==> src/rtl/mdu_pkg.sv <==
// Shared definitions for the M-extension multiply issue path: funct3 encodings,
// controller state encoding and the default multiplier latency.
package mdu_pkg;

  localparam logic [2:0] F3_MUL    = 3'b000;
  localparam logic [2:0] F3_MULH   = 3'b001;
  localparam logic [2:0] F3_MULHSU = 3'b010;
  localparam logic [2:0] F3_MULHU  = 3'b011;

  localparam int MDU_MUL_LATENCY = 3;

  typedef enum logic [1:0] {
    IDLE   = 2'd0,
    LAUNCH = 2'd1,
    WAIT   = 2'd2,
    DONE   = 2'd3
  } mdu_state_t;

endpackage

==> src/rtl/mdu_issue_ctrl.sv <==
// Issue/writeback controller for the fixed-latency multiplier: accepts one request,
// launches, counts latency, holds the result for writeback. Option: MDU_FAST_ZERO_EN.
module mdu_issue_ctrl
  import mdu_pkg::*;
#(
  parameter int MUL_LATENCY = MDU_MUL_LATENCY
) (
  input  logic        clk,
  input  logic        reset,
  input  logic        flush,
  input  logic        req_valid,
  output logic        req_ready,
  input  logic [2:0]  req_funct3,
  input  logic [31:0] req_a,
  input  logic [31:0] req_b,
  input  logic [4:0]  req_rd,
  output logic        mul_start,
  output logic [2:0]  mul_funct3,
  output logic [31:0] mul_a,
  output logic [31:0] mul_b,
  input  logic [31:0] mul_result,
  output logic        wb_valid,
  input  logic        wb_ready,
  output logic [4:0]  wb_rd,
  output logic [31:0] wb_data,
  output logic        busy
);

  localparam int CW = (MUL_LATENCY > 1) ? $clog2(MUL_LATENCY) : 1;
  localparam logic [CW-1:0] CNT_LOAD = CW'(MUL_LATENCY - 1);

  mdu_state_t  state_reg, state_next;
  logic [CW-1:0] cnt_reg, cnt_next;
  logic [2:0]  f3_reg, f3_next;
  logic [31:0] a_reg, a_next;
  logic [31:0] b_reg, b_next;
  logic [4:0]  rd_reg, rd_next;
  logic [31:0] data_reg, data_next;
  logic        start_reg, start_next;
  logic        valid_reg, valid_next;
  logic        skip_launch;

  // Requests whose answer is known to be zero bypass the multiplier entirely.
`ifdef MDU_FAST_ZERO_EN
  assign skip_launch = req_funct3[2] || (req_a == 32'd0) || (req_b == 32'd0);
`else
  assign skip_launch = req_funct3[2];
`endif

  always_comb begin
    state_next = state_reg;
    cnt_next   = cnt_reg;
    f3_next    = f3_reg;
    a_next     = a_reg;
    b_next     = b_reg;
    rd_next    = rd_reg;
    data_next  = data_reg;
    start_next = 1'b0;
    valid_next = 1'b0;
    if (flush) begin
      state_next = IDLE;
    end else begin
      case (state_reg)
        IDLE: begin
          if (req_valid) begin
            rd_next = req_rd;
            if (skip_launch) begin
              state_next = DONE;
              data_next  = 32'd0;
              valid_next = 1'b1;
            end else begin
              state_next = LAUNCH;
              f3_next    = req_funct3;
              a_next     = req_a;
              b_next     = req_b;
              start_next = 1'b1;
            end
          end
        end
        LAUNCH: begin
          state_next = WAIT;
          cnt_next   = CNT_LOAD;
        end
        WAIT: begin
          if (cnt_reg == '0) begin
            state_next = DONE;
            data_next  = mul_result;
            valid_next = 1'b1;
          end else begin
            cnt_next = cnt_reg - 1'b1;
          end
        end
        DONE: begin
          if (wb_ready) begin
            state_next = IDLE;
          end else begin
            valid_next = 1'b1;
          end
        end
        default: state_next = IDLE;
      endcase
    end
  end

  always_ff @(posedge clk) begin
    if (reset) begin
      state_reg <= IDLE;
      cnt_reg   <= '0;
      f3_reg    <= 3'd0;
      a_reg     <= 32'd0;
      b_reg     <= 32'd0;
      rd_reg    <= 5'd0;
      data_reg  <= 32'd0;
      start_reg <= 1'b0;
      valid_reg <= 1'b0;
    end else begin
      state_reg <= state_next;
      cnt_reg   <= cnt_next;
      f3_reg    <= f3_next;
      a_reg     <= a_next;
      b_reg     <= b_next;
      rd_reg    <= rd_next;
      data_reg  <= data_next;
      start_reg <= start_next;
      valid_reg <= valid_next;
    end
  end

  assign req_ready  = (state_reg == IDLE);
  assign busy       = (state_reg != IDLE);
  assign mul_start  = start_reg;
  assign mul_funct3 = f3_reg;
  assign mul_a      = a_reg;
  assign mul_b      = b_reg;
  assign wb_valid   = valid_reg;
  assign wb_rd      = rd_reg;
  assign wb_data    = data_reg;

endmodule

==> config.mk <==
export PLATFORM = ihp-sg13g2
export DESIGN_NAME = mdu_issue_ctrl
export DESIGN_NICKNAME = d
export VERILOG_FILES = /design/src/rtl/mdu_pkg.sv /design/src/rtl/mdu_issue_ctrl.sv
export SDC_FILE = /design/constraint.sdc
export NUM_CORES = 1
export LEC_CHECK = 0
export BUFFER_PORTS_ARGS = -buffer_cell sg13g2_buf_2
export CORE_MARGIN = 20
export CORE_UTILIZATION = 28
export DETAILED_ROUTE_END_ITERATION = 6
export PLACE_DENSITY_LB_ADDON = 0.05
export SLEW_MARGIN = 40
export SYNTH_ARGS = -nofsm -noshare
export SYNTH_HDL_FRONTEND = slang
export SYNTH_SLANG_ARGS = --single-unit
==> constraint.sdc <==
create_clock -name clk -period 1.35 [get_ports clk]
set_input_delay 0.0675 -clock clk [delete_from_list [all_inputs] [get_ports clk]]
set_output_delay 0.0675 -clock clk [all_outputs]
set_load 0.02 [all_outputs]
# Word level (Yosys, flattened, before mapping)
# Cells that the tools add are included.
totals:
  regBits: 109
  in_bits: 109
  out_inout_bits: 108
  word_cells: 51
op_classes:
  addsub: 1
  n_eq_ne: 8
  muxes: 17
  bitwise: 4
  reduce_logical: 12
ops:
  columns: ["op", "count"]
  rows:
  - ["$mux W32", 3]
  - ["$pmux W32 S2", 1]
  - ["$mux W2", 5]
  - ["$reduce_and A3 Y1", 3]
  - ["$ne A2 B2 Y1 const B", 4]
  - ["$pmux W2 S4", 1]
  - ["$reduce_bool A2 Y1", 3]
  - ["$mux W1", 5]
  - ["$reduce_and A5 Y1", 1]
  - ["$eq A2 B2 Y1 const B", 2]
  - ["$logic_not A2 Y1", 2]
  - ["$not A1 Y1", 4]
  - ["$pmux W2 S2", 1]
  - ["$reduce_and A4 Y1", 1]
  - ["$reduce_or A4 Y1", 1]
  - ["$pmux W1 S3", 1]
  - ["$eq A2 B1 Y1 const B", 1]
  - ["$ne A2 B1 Y1 const B", 1]
  - ["$reduce_or A2 Y1", 1]
  - ["$sub A2 B1 Y2 const B", 1]

# Depth between registers and ports, before layout
# Gate-level depths: netlist of run 1.
logic_depth:
  ltp_word: 3
  depth_mapped: 9
  ltp_nobuf: 5

# Least setup slack after synthesis of run 1
# OpenSTA, ideal clock, no wires.
synth_path:
  kind: "register to register"
  start: "register state_reg[0]"
  end: "register a_reg[20], in the netlist mul_a[20]"
  setup_time_ps: 126
  arrival_time_ps: 952
  required_time_ps: 1224
  slack_ps: 272
  path_stages_with_launch: 10
  n_path_buf: 4
  synth_period_minus_slack_ps: 1078
  path_cell_list: "dfrbpq_1 -> buf_8 -> or2_1 -> inv_1 -> nand3b_1 -> buf_1 -> buf_2 -> buf_4 -> nand2_1 -> a21oi_1"
synth_between:
  elab_chain_cells: 2
synth_rtl:
  columns: ["element", "line_no", "source"]
  rows:
  - ["start: declaration", "mdu_issue_ctrl.sv:32", "mdu_state_t state_reg, state_next;"]
  - ["start signal: assignment", "mdu_issue_ctrl.sv:117", "state_reg <= state_next;"]
  - ["$logic_not A2 Y1", "mdu_issue_ctrl.sv:63", "case (state_reg)"]
  - ["$reduce_and A4 Y1 (no line)", null, null]
  - ["end signal: assignment", "mdu_issue_ctrl.sv:120", "a_reg <= a_next;"]
  - ["end: declaration", "mdu_issue_ctrl.sv:35", "logic [31:0] a_reg, a_next;"]
# Every way passes these cells.
# A chain may end at the register's enable or synchronous reset.

# Worst setup path after layout of run 1
layout_path:
  start: "register state_reg[1]"
  end: "register b_reg[16], in the netlist mul_b[16]"
layout_between:
  elab_chain_cells: 2
layout_rtl:
  columns: ["element", "line_no", "source"]
  rows:
  - ["$logic_not A2 Y1", "mdu_issue_ctrl.sv:63", null]
  - ["$reduce_and A4 Y1 (no line)", null, null]
  - ["end signal: assignment", "mdu_issue_ctrl.sv:121", "b_reg <= b_next;"]
  - ["end: declaration", "mdu_issue_ctrl.sv:36", "logic [31:0] b_reg, b_next;"]
# Every way passes these cells.

==> flow_summary.toml, run 1 <==
[yosys]
synth_cell_types = 25
ys_seq_area_frac = 0.6227
synth_area_leader_cell = "dfrbpq_1"
ys_seq_elements = 109
synth_top_area_frac = 0.6227
yosys_warnings = 1
ys_top_cells_by_area = "dfrbpq_1 62%, nand2_1 15%, a21oi_1 7.8%"
synth_flop_cell = "dfrbpq_1"
postSynthCellCount = 491
syn_area_mm2 = 0.008575
synth_area_per_cell_um2 = 17.46

[grt]
antenna_found_initial = 0
grt_pass1_vias = 4984
grt_pass1_wl_mm = 34.85
grt_max_degree = 17
grt_usage = 0.06755
overflow = 0

[sta]
setup_ws_ns = 0.1268
period_share = 0.9061
report.final.hold_viol_count = 0
slew_violations = 0
finalSetupViolations = 0
skew_ns = 0.002512
worst_pin_slew_ns = 0.3074
slew_headroom = 0.8774
fmax_mhz = 817.5
period_minus_slack_ns = 1.223
fin_tns_setup_ns = 0
drv_fanout = 1

[routing]
via_count = 4496
viasPerCell = 4.683
drtIter0Drc = 169
wl_per_cell_um = 24.31
firstDrtPassIters = 4
wl_mm = 23.34
detail-route-antenna-nets = 0
drc = 0

[worst_setup_path]
r2r-start = "state_reg[1]$_SDFFE_PP0P_"
worstPathArrival_ns = 1.39
cp-startpoint = "state_reg[1]$_SDFFE_PP0P_"
critical_path_class = "reg -> reg"
crit_path_start_kind = "flip-flop"
required_ns = 1.52
endpoint_kind = "flip-flop"
path_max_fanout = 8
r2r_slack_ns = 0.13

[final_layout]
layout_commonest_cell = "buf_2"
postLayoutCoreUtil = 0.4675
stdcell_area_mm2 = 0.01389
drive_gt1_frac = 0.2552
area_growth_pct = 62.02
layout_common_cells = "220 x buf_2, 173 x nand2_1, 109 x dfrbpq_1, 109 x tiehi, 105 x dlygate4sd3_1"
fin_nets = 1068
fillCellCount = 1780
antenna_cells = 0

[floorplanning]
fp-row-count = 45
initial_core_util = 0.2885
die_h_um = 215
coreArea_mm2 = 0.02972
num_tap_cells = 0
die_x_um = 215
io_pins = 217
die_area_mm2 = 0.04623

[place]
place_worst_setup_slack_ns = 0.04874
io_buffers = 215
placed_area_mm2 = 0.01139
gp_congestion = 0.5578
hpwl_mm = 18.46

[clocking]
htreeDepth = 4
clk_latency_ns = 0.30
cts-root-buf = "buf_8"
cts.sinks = 109
cts.path.max_buffers = 2
cts_inserted_buffers = 17
cts_tree = "built"
clkSlewWorstSetupHoldPaths_ns = 0.03

[power_and_ir_drop]
power_density_mw_per_mm2 = 568.2
total_power_w = 0.007894
p_leak_nw = 1084
vdd_ir_drop_max_mv = 8.727

[status]
violations = "max-fanout violations"
run_status = "finished with violations"

[min_path]
min_from = "reset"
hold_class = "in -> reg"

[flow_run]
cap_violations = 0
## synthesized netlist by cell type (2+ instances only)
master      n
a21oi_1    74
and2_1      2
buf_1      21
buf_2       7
buf_4       5
buf_8       4
dfrbpq_1  109
inv_1       4
nand2_1   173
nand2b_1   34
nand3_1     5
nor4_2      2
o21ai_1    36
or2_1       4
## final cells by class
class	count	area, um2	share of cell area
Clock inverter	3	16.33	0.001175
Tie cell	110	798.3	0.05746
Inverter	4	21.77	0.001567
Multi-Input combinational cell	339	2816	0.2027
Clock buffer	17	749.3	0.05394
Timing Repair Buffer	378	4151	0.2988
Sequential cell	109	5340	0.3844
## through the flow
step / cells / hold slack (ns)
global placement: 833 / 0.2292
detailed placement: 833 / 0.2329
floorplan: 599 / 0.1516
CTS: 958 / 0.005666
global route: 960 / 0.03397
finish: 960 / 0.02674
## routing by layer
| metal | GRT usage | wire (um) | vias up |
|---|---|---|---|
| Metal2 | 0.1698 | 12640 | 1943 |
| Metal4 | 0.0004824 | 365 | 0 |
| Metal3 | 0.1067 | 10340 | 43 |
| Metal1 | - | - | 2510 |
| Metal5 | 0 | 0 | - |
## power breakdown
group	total, W	internal [W]	switching, W
Combinational	0.000670	0.000368	0.000302
Clock	0.00271	0.00178	0.000924
Sequential	0.00452	0.00449	0.0000313
Total	0.00789	0.00664	0.00126
## final timing paths
check / to / depth (start not counted)
worst min-delay path: state_reg[0]$_SDFFE_PP0P_ / 3
worst min register to register: mul_a[9]$_SDFFE_PP0P_ / 2
worst max register to register: mul_b[16]$_SDFFE_PP0P_ / 8
worst max-delay path: mul_b[16]$_SDFFE_PP0P_ / 8
## worst max-delay path, cell delays in order, from the launching register on
cell,delay (ns)
dfrbpq_1,0.22
or2_1,0.15
inv_1,0.06
nand3b_1,0.05
buf_4,0.10
buf_1,0.14
buf_1,0.20
nand2_1,0.09
a21oi_1,0.08
## cells by family (layout without fill, tap and decap cells)
family,after synthesis,after routing,share of synthesized area
other cells,2,110,0.001693
flops,109,109,0.6227
simple gates,226,226,0.2069
mux,1,1,0.002116
compound gates,112,112,0.1193
buf+inv,41,402,0.04719
## what timing repair did
action                                  CTS  global route
gates resized for setup                   0             1
setup buffers                             0             2
endpoints found under the setup margin    0            44
hold buffers                            105             0
endpoints found under the hold margin   105             0
Power figures use the tool's default switching activity.
==> run 2, diff against run 1 <==
--- a/config.mk
+++ b/config.mk
@@ -6,6 +6,8 @@
 export NUM_CORES = 1
 export LEC_CHECK = 0
 export BUFFER_PORTS_ARGS = -buffer_cell sg13g2_buf_2
+export CAP_MARGIN = 20
+export CORE_ASPECT_RATIO = 1.2
 export CORE_MARGIN = 20
 export CORE_UTILIZATION = 28
 export DETAILED_ROUTE_END_ITERATION = 6
==> run 2 against run 1 <==
  * The run still ends with max-fanout violations unresolved
  * Maximum frequency is 2.3% higher
  * Via count is 0.27% lower
  * Cell count fell by 0.21%
  * Register-to-register slack better by 0.03 ns
  * Sequential share of layout area up 0.070 points
  * Design area fell by 0.18%
  * Critical path type is now in -> reg
  * Largest cell class unchanged
==> flow_summary.toml, run 2 (synthesized netlist as in run 1, its figures left out) <==
[final_layout]
antenna_cells = 0
layout_commonest_cell = "buf_2"
layout_common_cells = "220 x buf_2, 173 x nand2_1, 109 x dfrbpq_1, 109 x tiehi, 105 x dlygate4sd3_1"
drive_gt1_frac = 0.2568
area_growth_pct = 61.72
postLayoutCoreUtil = 0.4604
fin_nets = 1066

[sta]
period_minus_slack_ns = 1.196
slew_violations = 0
rsz0062_at_grt = "no"
worst_pin_slew_ns = 0.3006
finalSetupViolations = 0
skew_ns = 0.002214
slew_headroom = 0.8801
drv_fanout = 1
fin_tns_setup_ns = 0
period_share = 0.8861
fmax_mhz = 836.0
report.final.hold_viol_count = 0

[place]
io_buffers = 215
hpwl_mm = 18.69
gp_congestion = 0.5556

[floorplanning]
die_x_um = 199.8
fp-row-count = 50
die_h_um = 231.7
io_pins = 217
die_area_mm2 = 0.04628
coreArea_mm2 = 0.03012
initial_core_util = 0.2847
num_tap_cells = 0

[clocking]
post_cts_resized = 0
cts.sinks = 109
cts_tree = "built"
cts.path.max_buffers = 2
cts-root-buf = "buf_8"
clk_latency_ns = 0.30
htreeDepth = 4
post-cts-setup-buffers = 0
cts_inserted_buffers = 17
postCtsHoldBufs = 105
clkSlewWorstSetupHoldPaths_ns = 0.03

[min_path]
worstHoldPathCells = 3
min_from = "req_funct3[2]"
hold_class = "in -> reg"
min_to = "state_reg[1]$_SDFFE_PP0P_"

[worst_setup_path]
crit_path_start_kind = "input port"
endpoint_kind = "flip-flop"
required_ns = 1.52
path_max_fanout = 8
r2r_cells = 6
worstPathArrival_ns = 1.37
critical_path_class = "in -> reg"
r2r_slack_ns = 0.16
r2r-start = "state_reg[1]$_SDFFE_PP0P_"
rr_endpoint = "mul_b[9]$_SDFFE_PP0P_"

[routing]
wl_per_cell_um = 24.30
detail-route-antenna-nets = 0
metal3_length_mm = 10.48
wl_mm = 23.28
metal2_length_mm = 12.63
wl_metal4_um = 174
drc = 0
drtIter0Drc = 175
via_count = 4484
viasPerCell = 4.681
firstDrtPassIters = 4

[power_and_ir_drop]
power_density_mw_per_mm2 = 569.4
share_comb_of_total_power = 0.085
net-switching-power_w = 0.001261
switching_share = 0.1597
p_clk_frac = 0.343
vdd_ir_drop_max_mv = 33.21
p_int_w = 0.006634
p_leak_nw = 1106
power_frac_seq = 0.572

[status]
violations = "max-fanout violations"
run_status = "finished with violations"

[grt]
grt_max_degree = 17
overflow = 0
grt_usage = 0.06708
antenna_found_initial = 0
grt_pass1_vias = 4997
grt_pass1_wl_mm = 34.86

[flow_run]
cap_violations = 0
==> run 2: worst max-delay path by stage <==
stage	start	endpoint	slack (ns)	cells after the start
after floorplan	state_reg[0]$_SDFFE_PP0P_	mul_a[20]$_SDFFE_PP0P_	0.27	9
after global routing	state_reg[1]$_SDFFE_PP0P_	mul_b[9]$_SDFFE_PP0P_	0.008	7
after global placement	state_reg[1]$_SDFFE_PP0P_	mul_b[12]$_SDFFE_PP0P_	0.18	7
after detailed placement	state_reg[1]$_SDFFE_PP0P_	mul_b[9]$_SDFFE_PP0P_	0.14	7
after CTS	state_reg[1]$_SDFFE_PP0P_	mul_b[9]$_SDFFE_PP0P_	0.13	7
final	req_valid	mul_b[9]$_SDFFE_PP0P_	0.15	8
==> run 2: worst max-delay path: stages <==
cell	delay (ns)
dlygate4sd3_1	0.35
buf_2	0.11
nor2b_2	0.19
nand3b_1	0.16
buf_1	0.19
buf_1	0.17
nand2_1	0.07
a21oi_1	0.07
==> run 2: stage by stage <==
stage                     area [um2]  instances  total power, W  hold slack, ns  setup slack, ns
after floorplan                 9359        599        0.004794          0.1516           0.2721
after global placement         11390        833        0.005040          0.2289           0.1777
after detailed placement       11390        833        0.005043          0.2322           0.1387
after CTS                      13870        958        0.007986         0.01274           0.1273
after global routing           13870        958        0.008156         0.03743         0.008499
final                          13870        958        0.007896         0.03418           0.1538
==> run 2: layer usage <==
layer   up-vias  part of all wire  GRT usage
Metal5        -          0.000086          0
Metal4        2            0.0075          0
Metal3       21              0.45     0.1082
Metal2     1956              0.54     0.1657
Metal1     2505                 -          -
==> run 2: layout make-up <==
type / instances / area (um2)
Fill cell: 1840 / 16250
Sequential cell: 109 / 5340
Timing Repair Buffer: 376 / 4126
Multi-Input combinational cell: 339 / 2816
Tie cell: 110 / 798.3
Clock buffer: 17 / 749.3
Inverter: 4 / 21.77
Clock inverter: 3 / 16.33
==> run 2: power groups by stage <==
stage	Clock (W)	Combinational [W]	Sequential [W]
after global placement	0	0.000484	0.00456
after CTS	0.00280	0.000675	0.00451
after global routing	0.00290	0.000735	0.00452
final	0.00271	0.000671	0.00452
after floorplan	0	0.000196	0.00460
after detailed placement	0	0.000485	0.00456
==> run 3, diff against run 2 <==
--- a/config.mk
+++ b/config.mk
@@ -5,12 +5,13 @@
 export SDC_FILE = /design/constraint.sdc
 export NUM_CORES = 1
 export LEC_CHECK = 0
-export BUFFER_PORTS_ARGS = -buffer_cell sg13g2_buf_2
 export CAP_MARGIN = 20
 export CORE_ASPECT_RATIO = 1.2
 export CORE_MARGIN = 20
 export CORE_UTILIZATION = 28
+export CTS_BUF_LIST = sg13g2_buf_8
 export DETAILED_ROUTE_END_ITERATION = 6
+export DONT_BUFFER_PORTS = 1
 export PLACE_DENSITY_LB_ADDON = 0.05
 export SLEW_MARGIN = 40
 export SYNTH_ARGS = -nofsm -noshare
==> run 3 against run 2 <==
  * The flow still finishes with violations (max-fanout violations)
  * Global-route usage fell by 0.45 points
  * Worst hold slack worse by 0.019 ns
  * Critical endpoint is now mul_a[22]$_SDFFE_PP0P_
  * Sequential cell count unchanged
  * Register-to-register slack is essentially flat
  * Sequential power grew 1%
  * First-iteration DRC count shrank 2.3%
  * Die area unchanged
  * Maximum frequency rose by 0.82%
  * Clock skew increased by 0.0020 ns
==> flow_summary.toml, run 3 (synthesized netlist as in run 1, its figures left out) <==
[status]
run_status = "finished with violations"
violations = "max-fanout violations"

[worst_setup_path]
endpoint_kind = "flip-flop"
crit_family = "buffers and inverters"
worstPathArrival_ns = 1.26
required_ns = 1.43
r2r_slack_ns = 0.16
cp_slowest_stage_delay_ns = 0.21
crit_path_top_delay_cell = "dfrbpq_1"
path_cells = "or2_1 > inv_1 > nand3b_1 > buf_8 > buf_4 > buf_2 > nand2_1 > a21oi_1"
r2r-start = "state_reg[1]$_SDFFE_PP0P_"
critical_path_class = "reg -> reg"
path_max_fanout = 8
crit_buf_inv = 4
cp-startpoint = "state_reg[1]$_SDFFE_PP0P_"
crit_path_start_kind = "flip-flop"

[final_layout]
layout_commonest_cell = "nand2_1"
area_growth_pct = 36.23
stdcell_area_mm2 = 0.01168
stdcell_count = 735
layout_common_cells = "173 x nand2_1, 114 x dlygate4sd3_1, 109 x dfrbpq_1, 109 x tiehi, 74 x a21oi_1"
layout.area.seq_mm2 = 0.005340
multi_input_area_mm2 = 0.002816
fillCellCount = 1897
fin_nets = 843
antenna_cells = 0
drive_gt1_frac = 0.05442

[power_and_ir_drop]
power_density_mw_per_mm2 = 578.3
vdd_ir_drop_max_mv = 10.43
net-switching-power_w = 0.001081
power_frac_seq = 0.678
switching_share = 0.1600
p_leak_nw = 1217
share_comb_of_total_power = 0.069
total_power_w = 0.006755
p_clk_frac = 0.253
p_int_w = 0.005673

[sta]
report.final.hold_viol_count = 0
slew_headroom = 0.6799
period_share = 0.8788
hold_slack_ns = 0.01501
rsz0062_at_grt = "no"
slew_violations = 0
worst_pin_slew_ns = 0.8026
fin_tns_setup_ns = 0
period_minus_slack_ns = 1.186
skew_ns = 0.004244
drv_fanout = 5
fmax_mhz = 842.9
finalSetupViolations = 0

[grt]
antenna_found_initial = 0
grt_usage = 0.06259
grt_max_degree = 108
grt_pass1_vias = 4040
grt_pass1_wl_mm = 31.67
overflow = 0

[routing]
metal2_length_mm = 11.78
wl_metal4_um = 42
drc = 0
detail-route-antenna-nets = 0
drtIter0Drc = 171
via_count = 3827
firstDrtPassIters = 4
wl_mm = 22.33
metal3_length_mm = 10.51
viasPerCell = 5.207
wl_per_cell_um = 30.39

[place]
placed_area_mm2 = 0.009371
hpwl_mm = 16.44
gp_congestion = 0.5514
place_inst = 599
io_buffers = 0

[floorplanning]
fp-row-count = 50
die_x_um = 199.8
io_pins = 217
num_tap_cells = 0
coreArea_mm2 = 0.03012
initial_core_util = 0.2847
die_h_um = 231.7
die_area_mm2 = 0.04628

[clocking]
clkSlewWorstSetupHoldPaths_ns = 0.03
post_cts_resized = 0
clk_latency_ns = 0.23
cts.sinks = 109
cts.path.max_buffers = 2
cts-root-buf = "buf_8"
cts_tree = "built"
cts_inserted_buffers = 17
htreeDepth = 4

[flow_run]
cap_violations = 0

[min_path]
hold_class = "in -> reg"
min_from = "flush"
-- run 3: cell count changes in the layout (fill, tap and decap cells not counted) --
cell,before,now
buf_1,46,20
buf_16,16,0
buf_2,220,9
buf_8,2,23
dlygate4sd3_1,105,114
-- run 3: repair_timing --
action	CTS	global route
setup buffers	0	2
hold endpoints to repair	107	35
hold buffers	110	4
setup endpoints to repair	0	4
-- run 3: final timing paths --
check,end,depth (start not counted)
min reg2reg,state_reg[0]$_SDFFE_PP0P_,2
min,state_reg[0]$_SDFFE_PP0P_,2
max reg2reg,mul_a[22]$_SDFFE_PP0P_,8
max,mul_a[22]$_SDFFE_PP0P_,8
-- run 3: metal layers --
| metal | vias to the layer above | track usage | part of all wire |
|---|---|---|---|
| Metal1 | 2060 | - | - |
| Metal2 | 1752 | 0.1546 | 0.53 |
| Metal3 | 15 | 0.1009 | 0.47 |
| Metal4 | 0 | 0 | 0.0019 |
| Metal5 | - | 0 | 0 |
-- run 3: through the flow --
step | worst slack (ns) | util
floorplan | 0.2721 | -
global placement | 0.1669 | 0.3111
detailed placement | 0.1252 | 0.3111
CTS | 0.1174 | 0.3846
global route | 0.001179 | 0.3878
finish | 0.1636 | 0.3878
-- run 3: final cells by class --
class,instances,share of cell area
clock buffers,17,0.03433
clock inverters,3,0.001398
tie cells,110,0.06834
flip-flops and latches,109,0.4571
repair buffers,153,0.1959
multi-input cells,339,0.2411
inverters,4,0.001864
-- run 3: power by group through the flow --
stage	Clock, W	Combinational [W]	Sequential [W]
after detailed placement	0	0.000221	0.00463
after CTS	0.00178	0.000422	0.00458
after global routing	0.00190	0.000517	0.00458
after floorplan	0	0.000196	0.00460
after global placement	0	0.000219	0.00463
final	0.00171	0.000469	0.00458
